--- config.mk ---
export PLATFORM = asap7
export DESIGN_NAME = dmem_arbiter
export DESIGN_NICKNAME = d
export VERILOG_FILES = /design/src/rtl/dmem_arbiter.sv
export SDC_FILE = /design/constraint.sdc
export NUM_CORES = 1
export LEC_CHECK = 0
export BUFFER_PORTS_ARGS = -buffer_cell BUFx4_ASAP7_75t_R
export CORE_UTILIZATION = 40
export CORNER = BC
export DETAILED_ROUTE_END_ITERATION = 10
export PLACE_DENSITY = 0.74
export SLEW_MARGIN = 15
export SYNTH_ARGS = -nofsm -noshare
export SYNTH_HDL_FRONTEND = slang
export SYNTH_SLANG_ARGS = --single-unit
--- constraint.sdc ---
# times in ps, capacitances in fF
create_clock -name clock -period 310 [get_ports clock]
set_input_delay 62 -clock clock [delete_from_list [all_inputs] [get_ports clock]]
set_output_delay 62 -clock clock [all_outputs]
set_load 5 [all_outputs]
--- src/rtl/dmem_arbiter.sv ---
// dmem_arbiter: shares the data SRAM between the core and host ports, core has fixed priority, host starvation bounded by MAX_WAIT.
// Latency: gnt/strobes one cycle after the sampling edge; read data + rvalid two cycles after gnt; write 2 cycles, read 3 cycles per access.
// Backpressure: requesters hold req until gnt; the losing requester simply keeps req high and is re-arbitrated at the next IDLE.
// Ports: core_* and host_* request/grant/response pairs, mem_* SRAM strobes/addresses/data, busy = FSM not idle.
module dmem_arbiter #(
  parameter int unsigned DATA_W   = 32,
  parameter int unsigned ADDR_W   = 8,
  parameter int unsigned MAX_WAIT = 4
) (
  input  logic              clock,
  input  logic              reset_n,
  input  logic              core_req,
  input  logic              core_we,
  input  logic [ADDR_W-1:0] core_addr,
  input  logic [DATA_W-1:0] core_wdata,
  output logic              core_gnt,
  output logic              core_rvalid,
  output logic [DATA_W-1:0] core_rdata,
  input  logic              host_req,
  input  logic              host_we,
  input  logic [ADDR_W-1:0] host_addr,
  input  logic [DATA_W-1:0] host_wdata,
  output logic              host_gnt,
  output logic              host_rvalid,
  output logic [DATA_W-1:0] host_rdata,
  output logic              mem_rden,
  output logic              mem_wren,
  output logic [ADDR_W-1:0] mem_addr_in,
  output logic [ADDR_W-1:0] mem_addr_out,
  output logic [DATA_W-1:0] mem_data_in,
  input  logic [DATA_W-1:0] mem_data_out,
  output logic              busy
);

  typedef enum logic [1:0] {IDLE, ISSUE, RESP} state_t;

  state_t            state;
  logic              we_q;
  logic [ADDR_W-1:0] addr_q;
  logic [DATA_W-1:0] wdata_q;
  logic              owner_host;
  logic [3:0]        host_wait;

  // Host wins when the core is absent or the host has lost MAX_WAIT times in a row.
  logic              host_wins;
  logic              win_we;
  logic [ADDR_W-1:0] win_addr;
  logic [DATA_W-1:0] win_wdata;

  always_comb begin
    host_wins = host_req && (!core_req || (host_wait == 4'(MAX_WAIT)));
    win_we    = core_we;
    win_addr  = core_addr;
    win_wdata = core_wdata;
    if (host_wins) begin
      win_we    = host_we;
      win_addr  = host_addr;
      win_wdata = host_wdata;
    end
  end

  always_ff @(posedge clock) begin
    if (!reset_n) begin
      state       <= IDLE;
      we_q        <= 1'b0;
      addr_q      <= '0;
      wdata_q     <= '0;
      owner_host  <= 1'b0;
      host_wait   <= 4'd0;
      core_rvalid <= 1'b0;
      host_rvalid <= 1'b0;
      core_rdata  <= '0;
      host_rdata  <= '0;
    end else begin
      core_rvalid <= 1'b0;
      host_rvalid <= 1'b0;
      case (state)
        IDLE: begin
          if (core_req || host_req) begin
            we_q       <= win_we;
            addr_q     <= win_addr;
            wdata_q    <= win_wdata;
            owner_host <= host_wins;
            state      <= ISSUE;
            if (host_wins) begin
              host_wait <= 4'd0;
            end else if (host_req && (host_wait < 4'(MAX_WAIT))) begin
              host_wait <= host_wait + 4'd1;
            end
          end
        end
        ISSUE: state <= we_q ? IDLE : RESP;
        RESP: begin
          // SRAM read data is valid in this cycle; capture it at the exit edge.
          if (owner_host) begin
            host_rdata  <= mem_data_out;
            host_rvalid <= 1'b1;
          end else begin
            core_rdata  <= mem_data_out;
            core_rvalid <= 1'b1;
          end
          state <= IDLE;
        end
        default: state <= IDLE;
      endcase
    end
  end

  // Grants and strobes decode straight from the state register, so there is
  // no combinational path from req to gnt.
  assign core_gnt     = (state == ISSUE) && !owner_host;
  assign host_gnt     = (state == ISSUE) &&  owner_host;
  assign mem_wren     = (state == ISSUE) &&  we_q;
  assign mem_rden     = (state == ISSUE) && !we_q;
  assign mem_addr_in  = addr_q;
  assign mem_addr_out = addr_q;
  assign mem_data_in  = wdata_q;
  assign busy         = (state != IDLE);

endmodule

==> results of run 1 <==
## where the power goes
group | leakage [nW] | total (mW) | switching (mW) | internal, mW
logic | 47.6 | 0.389 | 0.183 | 0.206
clock network | 6.63 | 0.860 | 0.256 | 0.604
registers | 18.6 | 0.627 | 0.0173 | 0.609
total | 72.8 | 1.88 | 0.456 | 1.42
## per-stage QoR
step | total power [mW] | setup slack (ps) | std cells
after global routing | 1.916 | 61.52 | 939
after CTS | 1.886 | 66.88 | 939
after global placement | 1.031 | 72.82 | 907
after floorplan | 0.9055 | 123.6 | 622
after detailed placement | 1.031 | 71.52 | 907
final | 1.876 | 68.72 | 939
## worst paths after layout
check                                  from  slack, ps  cells past startpoint                           to
setup / recovery      state[0]$_SDFFE_PN0P_         69                      3                     mem_rden
hold / removal              mem_data_out[1]         28                      2   host_rdata[1]$_SDFFE_PN0P_
setup reg to reg      state[0]$_SDFFE_PN0P_         74                      5  core_rdata[28]$_SDFFE_PN0P_
hold reg to reg   host_wait[3]$_SDFFE_PN0P_         45                      1    host_wait[3]$_SDFFE_PN0P_
## cells by family (layout without fill, tap and decap cells)
group / Yosys count / in the layout / synth area share, %
buf+inv: 176 / 391 / 13.09
simple gates: 173 / 173 / 20.64
compound gates: 159 / 159 / 23.14
flops: 114 / 114 / 43.13
## layout make-up
type	count	area, um2
tap	102	2.974
timing repair buffer	244	25.08
clock buffer	27	6.444
sequential	114	33.24
inverter	115	5.030
clock inverter	5	0.4374
multi-input combinational	332	33.77
fill	1014	83.38
## state kept, by name, summed over array words and instances, names as in the netlist
register	count
core_rvalid	1
core_rdata	32
mem_data_in	32
mem_addr_in	8
host_wait	4
state	2
host_rdata	32
host_rvalid	1
owner_host	1
we_q	1
## routing by layer
metal  global-route usage [%]  vias to the layer above  part of all wire, %
M7                          0                        -                    0
M6                          0                        0                    0
M5                      3.653                        0                  5.6
M4                      6.606                      114                   17
M3                      14.58                      440                   40
M2                      19.09                     3052                   38
M1                          -                     2474                    -
## placed cells by master, fill, tap and decap left out
cell type	n
OR2x2	41
OR3x2	2
AO21x2	1
BUFx10	16
OR4x1	41
BUFx24	5
BUFx6f	5
NAND2x1	67
BUFx4	237
INVx6	1
AOI21x1	3
BUFx3	3
BUFx2	1
AO32x1	1
INVx1	115
AND3x1	8
AO21x1	4
NOR3x1	1
INVx3	3
OA21x2	42
BUFx4f	1
AND2x2	6
NOR2x1	3
NAND2x2	1
INVx5	1
AO221x1	1
DFFHQNx1	114
AND4x1	3
BUFx12	3
OA211x2	107
## worst max-delay path: stages, from the launching register on
cell and delay (ps):
DFFHQNx1 48, INVx1 24, AND3x1 22, BUFx4 23
==> impl_metrics.sql, run 1 <==
INSERT INTO impl_metrics (metric_group, metric, value, unit) VALUES
('status', 'status', 'completed', ''),
('min_path', 'holdCritPathClass', 'input port to register', ''),
('drt', 'drt-total-wl', '1825', 'um'),
('sta', 'share_of_the_clock_period_used_by_the_worst_path', '77.83', '%'),
('sta', 'fin_crit', '241.3', 'ps'),
('global_routing', 'grt_total_ovfl', '0', ''),
('drt', 'wl_m2', '694', 'um'),
('cts', 'cts.sinks', '114', ''),
('drt', 'routed-via-count', '6080', ''),
('global_routing', 'track_usage', '8.797', '%'),
('drt', 'pre_repair_dr_iteration_count', '3', ''),
('sta', 'finalHoldViolCount', '0', ''),
('die', 'placeableCoreArea', '190.4', 'um2'),
('power_and_ir_drop', 'leakagePower', '72.77', 'nW'),
('finish', 'fin_util', '56.20', '%'),
('drt', 'routed_via_count_divided_by_cell_count', '6.475', ''),
('placement', 'place_hpwl', '1324', 'um'),
('cts', 'clkLatencyLatePin', '60', 'ps'),
('finish', 'areaGrowthSynthToFinish', '38.80', '%'),
('finish', 'insertedDiodeCount', '0', ''),
('logic_synthesis', 'synth_common_cells', '115 x INVx1, 114 x DFFHQNx1, 107 x OA211x2', ''),
('cts', 'clock_tree.root_cell', 'BUFx4', ''),
('cts', 'post_cts.repair.setup_buffers', '0', ''),
('sta', 'timing.slew.headroom', '58.20', '%'),
('finish', 'layout.nets', '942', ''),
('sta', 'worst_margin_pin_slew', '133.8', 'ps'),
('sta', 'totalNegativeSetupSlack', '0', 'ps'),
('logic_synthesis', 'synth_cell_type_count', '23', ''),
('drt', 'detail_route.drc_violations', '0', ''),
('logic_synthesis', 'synth_cells', '622', ''),
('placement', 'portBuffers', '236', ''),
('logic_synthesis', 'syn_area', '77.07', 'um2'),
('die', 'fp.dieH', '15.88', 'um'),
('logic_synthesis', 'ys.flop_type', 'DFFHQNx1', ''),
('logic_synthesis', 'synth.most_common_cell', 'INVx1', ''),
('sta', 'timing_max_transition_violations_final', '0', ''),
('drt', 'drt-wirelength-per-cell', '1.944', 'um'),
('worst_setup_path', 'cp_data_arrival_time', '179', 'ps'),
('sta', 'holdWs', '27.83', 'ps'),
('cts', 'cts_hold_buf', '0', ''),
('cts', 'max-clock-path-buffers', '2', ''),
('logic_synthesis', 'synth_area_per_cell', '0.1239', 'um2'),
('logic_synthesis', 'ys_async_sr_fraction', '0', '%'),
('global_routing', 'grt_pass1_vias', '5746', ''),
('sta', 'max_freq', '4145', 'MHz'),
('placement', 'dpl-instance-area', '100.1', 'um2'),
('worst_setup_path', 'critical_path.startpoint_type', 'register', ''),
('logic_synthesis', 'netlist.area_leader.share', '43.13', '%'),
('cts', 'tritoncts.num_buffers', '17', ''),
('die', 'initial_core_util', '40.49', '%'),
('logic_synthesis', 'synth_area_leaders', 'DFFHQNx1 43%, OA211x2 16%, NAND2x1 7.6%, INVx1 6.5%, OA21x2 5.6%', ''),
('sta', 'setup-violations-final', '0', ''),
('logic_synthesis', 'synth_largest_area_cell', 'DFFHQNx1', ''),
('cts', 'cts_tree', 'built', ''),
('cts', 'clock_tree.htree_level_count', '4', ''),
('drt', 'ant_nets', '0', ''),
('logic_synthesis', 'yosys_register_bits', '114', ''),
('worst_setup_path', 'path_class', 'register to primary output', ''),
('logic_synthesis', 'postSynthNetCount', '740', ''),
('global_routing', 'global_route_wire_length_before_repair', '2830', 'um'),
('power_and_ir_drop', 'power_density', '17530', 'nW/um2'),
('placement', 'finalWeightedCongestion', '0.5552', ''),
('flow_run', 'max_cap_viols', '0', ''),
('die', 'placement_rows', '51', ''),
('sta', 'timing.clock.skew', '2.952', 'ps'),
('sta', 'unrepaired_setup_endpoints_after_global_routing', 'no', ''),
('global_routing', 'grt_start_max_net_pins', '66', ''),
('cts', 'cts_repair_resize_count', '0', ''),
('cts', 'worst_setup_hold_path_clk_slew', '11', 'ps'),
('drt', 'm4RoutedLength', '304', 'um'),
('worst_setup_path', 'cp_max_fo', '6', ''),
('power_and_ir_drop', 'vdd_drop_max', '5.760', 'mV'),
('die', 'num_io_pins', '237', ''),
('finish', 'share_of_cells_above_drive_strength_1', '56.87', '%'),
('worst_setup_path', 'endpoint_type_of_the_worst_setup_path', 'primary output', ''),
('logic_synthesis', 'yosys_warnings', '1', ''),
('die', 'dieArea', '252.2', 'um2'),
('worst_setup_path', 'worstPathRequired', '248', 'ps'),
('drt', 'drt_first_iter_violations', '113', ''),
('logic_synthesis', 'yosysSeqAreaShare', '43.13', '%'),
('drt', 'wl_m3', '723', 'um'),
('die', 'dieWidth', '15.88', 'um'),
('finish', 'stdcell_area', '107.0', 'um2');
Power figures use the tool's default switching activity.
==> inputs of run 2 (changes only) <==
- PLACE_DENSITY: 0.74 -> 0.77
- clock period: 310 -> 200 ps (I/O delays scaled with it)
==> run 2 against run 1 <==
Against the previous run: non-clock buffer count rose by 17; critical endpoint is now busy; largest power group unchanged; setup slack lost 66 ps; largest cell class unchanged; cell area increased by 2.2%; hold slack got worse by 24 ps.
==> impl_metrics.sql, run 2 (same netlist as run 1, synthesis figures left out) <==
INSERT INTO impl_metrics (metric_group, metric, value, unit) VALUES
('worst_setup_path', 'cp_data_arrival_time', '158', 'ps'),
('die', 'fp.dieH', '15.88', 'um'),
('drt', 'drt-wirelength-per-cell', '1.958', 'um'),
('drt', 'detail_route.drc_violations', '0', ''),
('worst_setup_path', 'worst_setup_path_startpoint', 'state[0]$_SDFFE_PN0P_', ''),
('worst_setup_path', 'cp_max_fo', '3', ''),
('cts', 'cts_hold_buf', '0', ''),
('die', 'placement_rows', '51', ''),
('worst_setup_path', 'ff2ff_path_depth', '6', ''),
('finish', 'layout.cells.most_common', 'BUFx4', ''),
('cts', 'cts.sinks', '114', ''),
('power_and_ir_drop', 'power_switching', '715.4', 'uW'),
('power_and_ir_drop', 'p_int', '2.240', 'mW'),
('power_and_ir_drop', 'vdd_drop_max', '8.627', 'mV'),
('sta', 'fin_crit', '197.8', 'ps'),
('worst_setup_path', 'path_depth', '3', ''),
('finish', 'insertedDiodeCount', '0', ''),
('drt', 'ant_nets', '0', ''),
('status', 'status', 'completed', ''),
('flow_run', 'max_cap_viols', '0', ''),
('finish', 'areaGrowthSynthToFinish', '41.81', '%'),
('die', 'num_io_pins', '237', ''),
('die', 'placeableCoreArea', '190.4', 'um2'),
('power_and_ir_drop', 'register_share_of_total_power', '32.8', '%'),
('die', 'dieArea', '252.2', 'um2'),
('sta', 'finalHoldViolCount', '0', ''),
('global_routing', 'grt_pass1_vias', '5952', ''),
('power_and_ir_drop', 'comb_power_share', '21.1', '%'),
('sta', 'timing_max_transition_violations_final', '0', ''),
('placement', 'portBuffers', '236', ''),
('global_routing', 'global_route_wire_length_before_repair', '2887', 'um'),
('drt', 'routed_via_count_divided_by_cell_count', '6.533', ''),
('finish', 'register_area', '33.27', 'um2'),
('finish', 'fillerInstances', '959', ''),
('worst_setup_path', 'path_class', 'register to primary output', ''),
('drt', 'routed-via-count', '6246', ''),
('global_routing', 'grt_total_ovfl', '0', ''),
('sta', 'worst_margin_pin_slew', '92.88', 'ps'),
('power_and_ir_drop', 'pwr-share-clk', '46.2', '%'),
('placement', 'finalWeightedCongestion', '0.5493', ''),
('worst_setup_path', 'endpoint_type_of_the_worst_setup_path', 'primary output', ''),
('cts', 'max-clock-path-buffers', '2', ''),
('worst_setup_path', 'timing.critical_path.slowest_stage_cell', 'DFFHQNx2', ''),
('min_path', 'holdCritPathClass', 'input port to register', ''),
('sta', 'share_of_the_clock_period_used_by_the_worst_path', '98.88', '%'),
('finish', 'layout.cells.most_common_list', '233 x BUFx4, 114 x INVx1, 112 x DFFHQNx1', ''),
('drt', 'drt_first_iter_violations', '140', ''),
('sta', 'totalNegativeSetupSlack', '0', 'ps'),
('cts', 'cts_tree', 'built', ''),
('power_and_ir_drop', 'leakagePower', '75.92', 'nW'),
('finish', 'layout.nets', '959', ''),
('placement', 'place_hpwl', '1368', 'um'),
('worst_setup_path', 'critical_path.startpoint_type', 'register', ''),
('cts', 'clkLatencyLatePin', '61', 'ps'),
('worst_setup_path', 'worstPathRequired', '160', 'ps'),
('worst_setup_path', 'path_delay_family', 'flip-flops', ''),
('die', 'dieWidth', '15.88', 'um'),
('sta', 'timing.clock.skew', '3.375', 'ps'),
('worst_setup_path', 'timing.critical_path.buf_inv', '2', ''),
('worst_setup_path', 'crit_path_max_incr_delay', '46', 'ps'),
('cts', 'clock_tree.root_cell', 'BUFx4', ''),
('worst_setup_path', 'worst-r2r-setup-slack', '10', 'ps'),
('finish', 'stdcell_count', '956', ''),
('finish', 'fin_util', '57.41', '%'),
('power_and_ir_drop', 'power_density', '27040', 'nW/um2'),
('sta', 'timing.slew.headroom', '70.98', '%'),
('sta', 'max_freq', '5057', 'MHz'),
('worst_setup_path', 'critical_path.endpoint', 'busy', ''),
('global_routing', 'grt_start_max_net_pins', '54', ''),
('worst_setup_path', 'r2r-start', 'state[0]$_SDFFE_PN0P_', ''),
('drt', 'pre_repair_dr_iteration_count', '4', ''),
('global_routing', 'track_usage', '8.989', '%'),
('placement', 'placed_cells', '920', ''),
('cts', 'clock_tree.htree_level_count', '4', ''),
('sta', 'setup-violations-final', '0', ''),
('die', 'initial_core_util', '40.49', '%'),
('worst_setup_path', 'crit_path_cell_trace', 'BUFx3 > NAND2x2 > BUFx4', ''),
('drt', 'drt-total-wl', '1872', 'um'),
('sta', 'unrepaired_setup_endpoints_after_global_routing', 'yes', ''),
('finish', 'multi_input_comb_area', '33.88', 'um2'),
('cts', 'worst_setup_hold_path_clk_slew', '11', 'ps'),
('worst_setup_path', 'r2r_end', 'mem_data_in[0]$_SDFFE_PN0P_', ''),
('cts', 'tritoncts.num_buffers', '17', ''),
('power_and_ir_drop', 'netSwitchingFraction', '24.21', '%'),
('finish', 'share_of_cells_above_drive_strength_1', '58.20', '%');
-- run 2: power by group through the flow --
stage	clock (mW)	combinational [mW]	sequential (mW)
5_1_grt	1.40	0.644	0.971
4_1_cts	1.37	0.621	0.969
3_5_place_dp	0	0.614	0.995
3_3_place_gp	0	0.613	0.994
6_report	1.36	0.622	0.969
2_1_floorplan	0	0.412	0.992
-- run 2: final cells by class --
cell class              instances  share of cell area [%]
clock buffers                  28                   6.070
multi-input cells             332                   31.00
well taps                     102                   2.721
inverters                     115                   4.629
flip-flops and latches        114                   30.44
repair buffers                261                   24.79
clock inverters                 4                  0.3469
-- run 2: worst min path at each step --
stage / depth (start not counted) / start / slack, ps / end
3_5_place_dp: 2 / host_wait[3]$_SDFFE_PN0P_ / 49 / host_wait[3]$_SDFFE_PN0P_
6_report: 2 / mem_data_out[23] / 3 / core_rdata[23]$_SDFFE_PN0P_
5_1_grt: 2 / mem_data_out[12] / 0.3 / core_rdata[12]$_SDFFE_PN0P_
4_1_cts: 2 / mem_data_out[13] / 4 / core_rdata[13]$_SDFFE_PN0P_
2_1_floorplan: 1 / host_wait[3]$_SDFFE_PN0P_ / 40 / host_wait[3]$_SDFFE_PN0P_
3_3_place_gp: 2 / host_wait[3]$_SDFFE_PN0P_ / 48 / host_wait[3]$_SDFFE_PN0P_
-- run 2: through the flow --
stage	setup WS [ps]	power, mW	hold WS (ps)	cell area, um2
after global placement	9.519	1.607	48.07	101.5
after detailed placement	7.828	1.608	48.81	101.5
final	2.249	2.955	3.419	109.3
after floorplan	16.60	1.404	40.45	77.07
after global routing	-3.755	3.019	0.3140	109.3
after CTS	-0.7427	2.962	3.525	108.9
-- run 2: worst register-to-register path, delay by kind of cell (launching register included) --
family          cells  stage delay (ps)
compound gates      2               47
buf+inv             2               40
flops               1               45
simple gates        2               54
-- run 2: what timing repair did --
item,in CTS,in global routing
gates cloned,0,0
setup buffers,2,2
setup endpoints to repair,4,5
resized for setup,10,4
pin swaps,0,1
-- run 2: metal layers --
metal | track usage (%) | up-vias | routed length [um]
M7 | 0 | - | 0
M6 | 0 | 0 | 0
M5 | 2.912 | 0 | 84
M4 | 7.430 | 103 | 325
M3 | 15.37 | 466 | 761
M2 | 19.01 | 3169 | 701
M1 | - | 2508 | -
==> inputs of run 3 (changes only) <==
- ABC_CLOCK_PERIOD_IN_PS: not set -> 200
- BUFFER_PORTS_ARGS: -buffer_cell BUFx4_ASAP7_75t_R -> not set
- DONT_BUFFER_PORTS: not set -> 1
- PLACE_DENSITY: 0.77 -> 0.65
==> run 3 against run 2 <==
Against the previous run: the flow now finishes with violations (setup timing); combinational power shrank 20%; via count is essentially flat; die area is the same; clock power is 22% lower; critical path depth increased by 4; utilization down 7.0 points; sequential cell count did not move; largest power group unchanged; highest routed layer unchanged.
==> impl_metrics.sql, run 3 (same netlist as run 1, synthesis figures left out) <==
INSERT INTO impl_metrics (metric_group, metric, value, unit) VALUES
('power_and_ir_drop', 'power_density', '26240', 'nW/um2'),
('worst_setup_path', 'critical_path.startpoint_type', 'register', ''),
('power_and_ir_drop', 'fin_total_pwr', '2.520', 'mW'),
('drt', 'drt-wirelength-per-cell', '2.089', 'um'),
('finish', 'fillerInstances', '895', ''),
('drt', 'routed_via_count_divided_by_cell_count', '6.975', ''),
('worst_setup_path', 'timing.critical_path.slowest_stage_cell', 'DFFHQNx2', ''),
('worst_setup_path', 'crit_path_max_incr_delay', '43', 'ps'),
('worst_setup_path', 'worstPathRequired', '256', 'ps'),
('die', 'placement_rows', '51', ''),
('sta', 'max_freq', '4976', 'MHz'),
('placement', 'place_hpwl', '1208', 'um'),
('cts', 'max-clock-path-buffers', '2', ''),
('power_and_ir_drop', 'vdd_drop_max', '7.290', 'mV'),
('finish', 'layout.nets', '899', ''),
('die', 'dieArea', '252.2', 'um2'),
('cts', 'worst_setup_hold_path_clk_slew', '12', 'ps'),
('placement', 'finalWeightedCongestion', '0.5792', ''),
('sta', 'timing.slew.headroom', '58.24', '%'),
('sta', 'worst_margin_pin_slew', '133.6', 'ps'),
('global_routing', 'track_usage', '8.661', '%'),
('finish', 'layout.cells.most_common', 'BUFx2', ''),
('global_routing', 'grt_total_ovfl', '0', ''),
('finish', 'stdcell_area', '96.04', 'um2'),
('status', 'violations', 'setup timing', ''),
('cts', 'cts_tree', 'built', ''),
('finish', 'layout.cells.most_common_list', '180 x BUFx2, 114 x INVx1, 112 x DFFHQNx1', ''),
('worst_setup_path', 'cp_max_fo', '44', ''),
('sta', 'fin_crit', '201.0', 'ps'),
('drt', 'drt-total-wl', '1872', 'um'),
('drt', 'detail_route.drc_violations', '0', ''),
('worst_setup_path', 'crit_path_cell_trace', 'BUFx3 > NAND2x2 > AO21x2 > BUFx6f > OR4x1 > OA211x2 > BUFx2', ''),
('finish', 'share_of_cells_above_drive_strength_1', '55.42', '%'),
('drt', 'ant_nets', '0', ''),
('sta', 'holdWs', '2.494', 'ps'),
('finish', 'insertedDiodeCount', '0', ''),
('drt', 'pre_repair_dr_iteration_count', '4', ''),
('min_path', 'holdCritPathClass', 'input port to register', ''),
('global_routing', 'grt_pass1_vias', '5677', ''),
('die', 'fp.dieH', '15.88', 'um'),
('die', 'placeableCoreArea', '190.4', 'um2'),
('sta', 'totalNegativeSetupSlack', '-2.984', 'ps'),
('sta', 'setup-violations-final', '5', ''),
('placement', 'dpl-instance-area', '77.23', 'um2'),
('cts', 'clock_tree.htree_level_count', '4', ''),
('die', 'initial_core_util', '40.49', '%'),
('sta', 'share_of_the_clock_period_used_by_the_worst_path', '100.5', '%'),
('placement', 'placed_cells', '683', ''),
('power_and_ir_drop', 'leakagePower', '62.14', 'nW'),
('worst_setup_path', 'cp_data_arrival_time', '257', 'ps'),
('placement', 'portBuffers', '0', ''),
('flow_run', 'max_cap_viols', '0', ''),
('drt', 'routed-via-count', '6250', ''),
('cts', 'tritoncts.num_buffers', '17', ''),
('worst_setup_path', 'path_class', 'register to register', ''),
('status', 'status', 'finished, violations left', ''),
('finish', 'areaGrowthSynthToFinish', '24.61', '%'),
('global_routing', 'grt_start_max_net_pins', '110', ''),
('finish', 'stdcell_count', '896', ''),
('global_routing', 'global_route_wire_length_before_repair', '2774', 'um'),
('cts', 'clock_tree.root_cell', 'BUFx4', ''),
('sta', 'timing.final.ws_setup', '-0.9542', 'ps'),
('cts', 'cts.sinks', '114', ''),
('worst_setup_path', 'endpoint_type_of_the_worst_setup_path', 'register', ''),
('die', 'num_io_pins', '237', ''),
('sta', 'timing_max_transition_violations_final', '0', ''),
('cts', 'clkLatencyLatePin', '62', 'ps'),
('drt', 'drt_first_iter_violations', '123', ''),
('sta', 'timing.clock.skew', '4.947', 'ps'),
('sta', 'finalHoldViolCount', '0', ''),
('die', 'dieWidth', '15.88', 'um');
run 3: worst paths after layout:
path                                           startpoint  depth (start not counted)  slack [ps]                      endpoint
worst max register to register      state[0]$_SDFFE_PN0P_                          7          -1  mem_data_in[27]$_SDFFE_PN0P_
worst min-delay path                       host_wdata[29]                          2           2  mem_data_in[29]$_SDFFE_PN0P_
worst min register to register  host_wait[3]$_SDFFE_PN0P_                          2          50     host_wait[3]$_SDFFE_PN0P_
worst max-delay path                state[0]$_SDFFE_PN0P_                          7          -1  mem_data_in[27]$_SDFFE_PN0P_
run 3: per-stage QoR:
stage / util (%) / setup WS [ps]
3_3_place_gp: 40.57 / 16.79
2_1_floorplan: - / 16.60
5_1_grt: 50.45 / -0.8968
3_5_place_dp: 40.57 / 13.62
6_report: 50.45 / -0.9542
4_1_cts: 47.77 / 5.388
run 3: report_power, final:
part / switching, mW / internal [mW] / total, mW
Sequential: 0.0260 / 0.944 / 0.970
Combinational: 0.270 / 0.225 / 0.495
Clock: 0.460 / 0.595 / 1.06
run 3: worst max-delay path: cells and delay by family (launching register included):
family                 cells  cell delay (ps)
flip-flops                 1               43
buffers and inverters      3               48
AO/OA/AOI/OAI              2               47
AND/OR/NAND/NOR            2               39
run 3: what timing repair did:
action / CTS / global route
hold buffers: 110 / 70
endpoints found under the setup margin: 4 / 0
endpoints found under the hold margin: 80 / 42
setup buffers: 1 / 0
gates resized for setup: 7 / 0
run 3: cell type report:
class	count	area (um2)	share of cell area [%]
multi-input combinational	332	33.83	35.22
sequential	114	33.27	34.64
timing repair buffer	201	15.43	16.06
inverter	115	5.045	5.253
clock buffer	18	3.805	3.962
tap	102	2.974	3.097
clock inverter	14	1.691	1.761
run 3: metal layers:
layer | share of wire [%] | routed length [um] | track usage, % | vias up
M2 | 36 | 676 | 18.19 | 3201
M7 | 0 | 0 | 0 | -
M3 | 42 | 793 | 15.39 | 534
M1 | - | - | - | 2388
M5 | 5.4 | 102 | 3.093 | 0
M4 | 16 | 299 | 6.305 | 127
M6 | 0 | 0 | 0 | 0
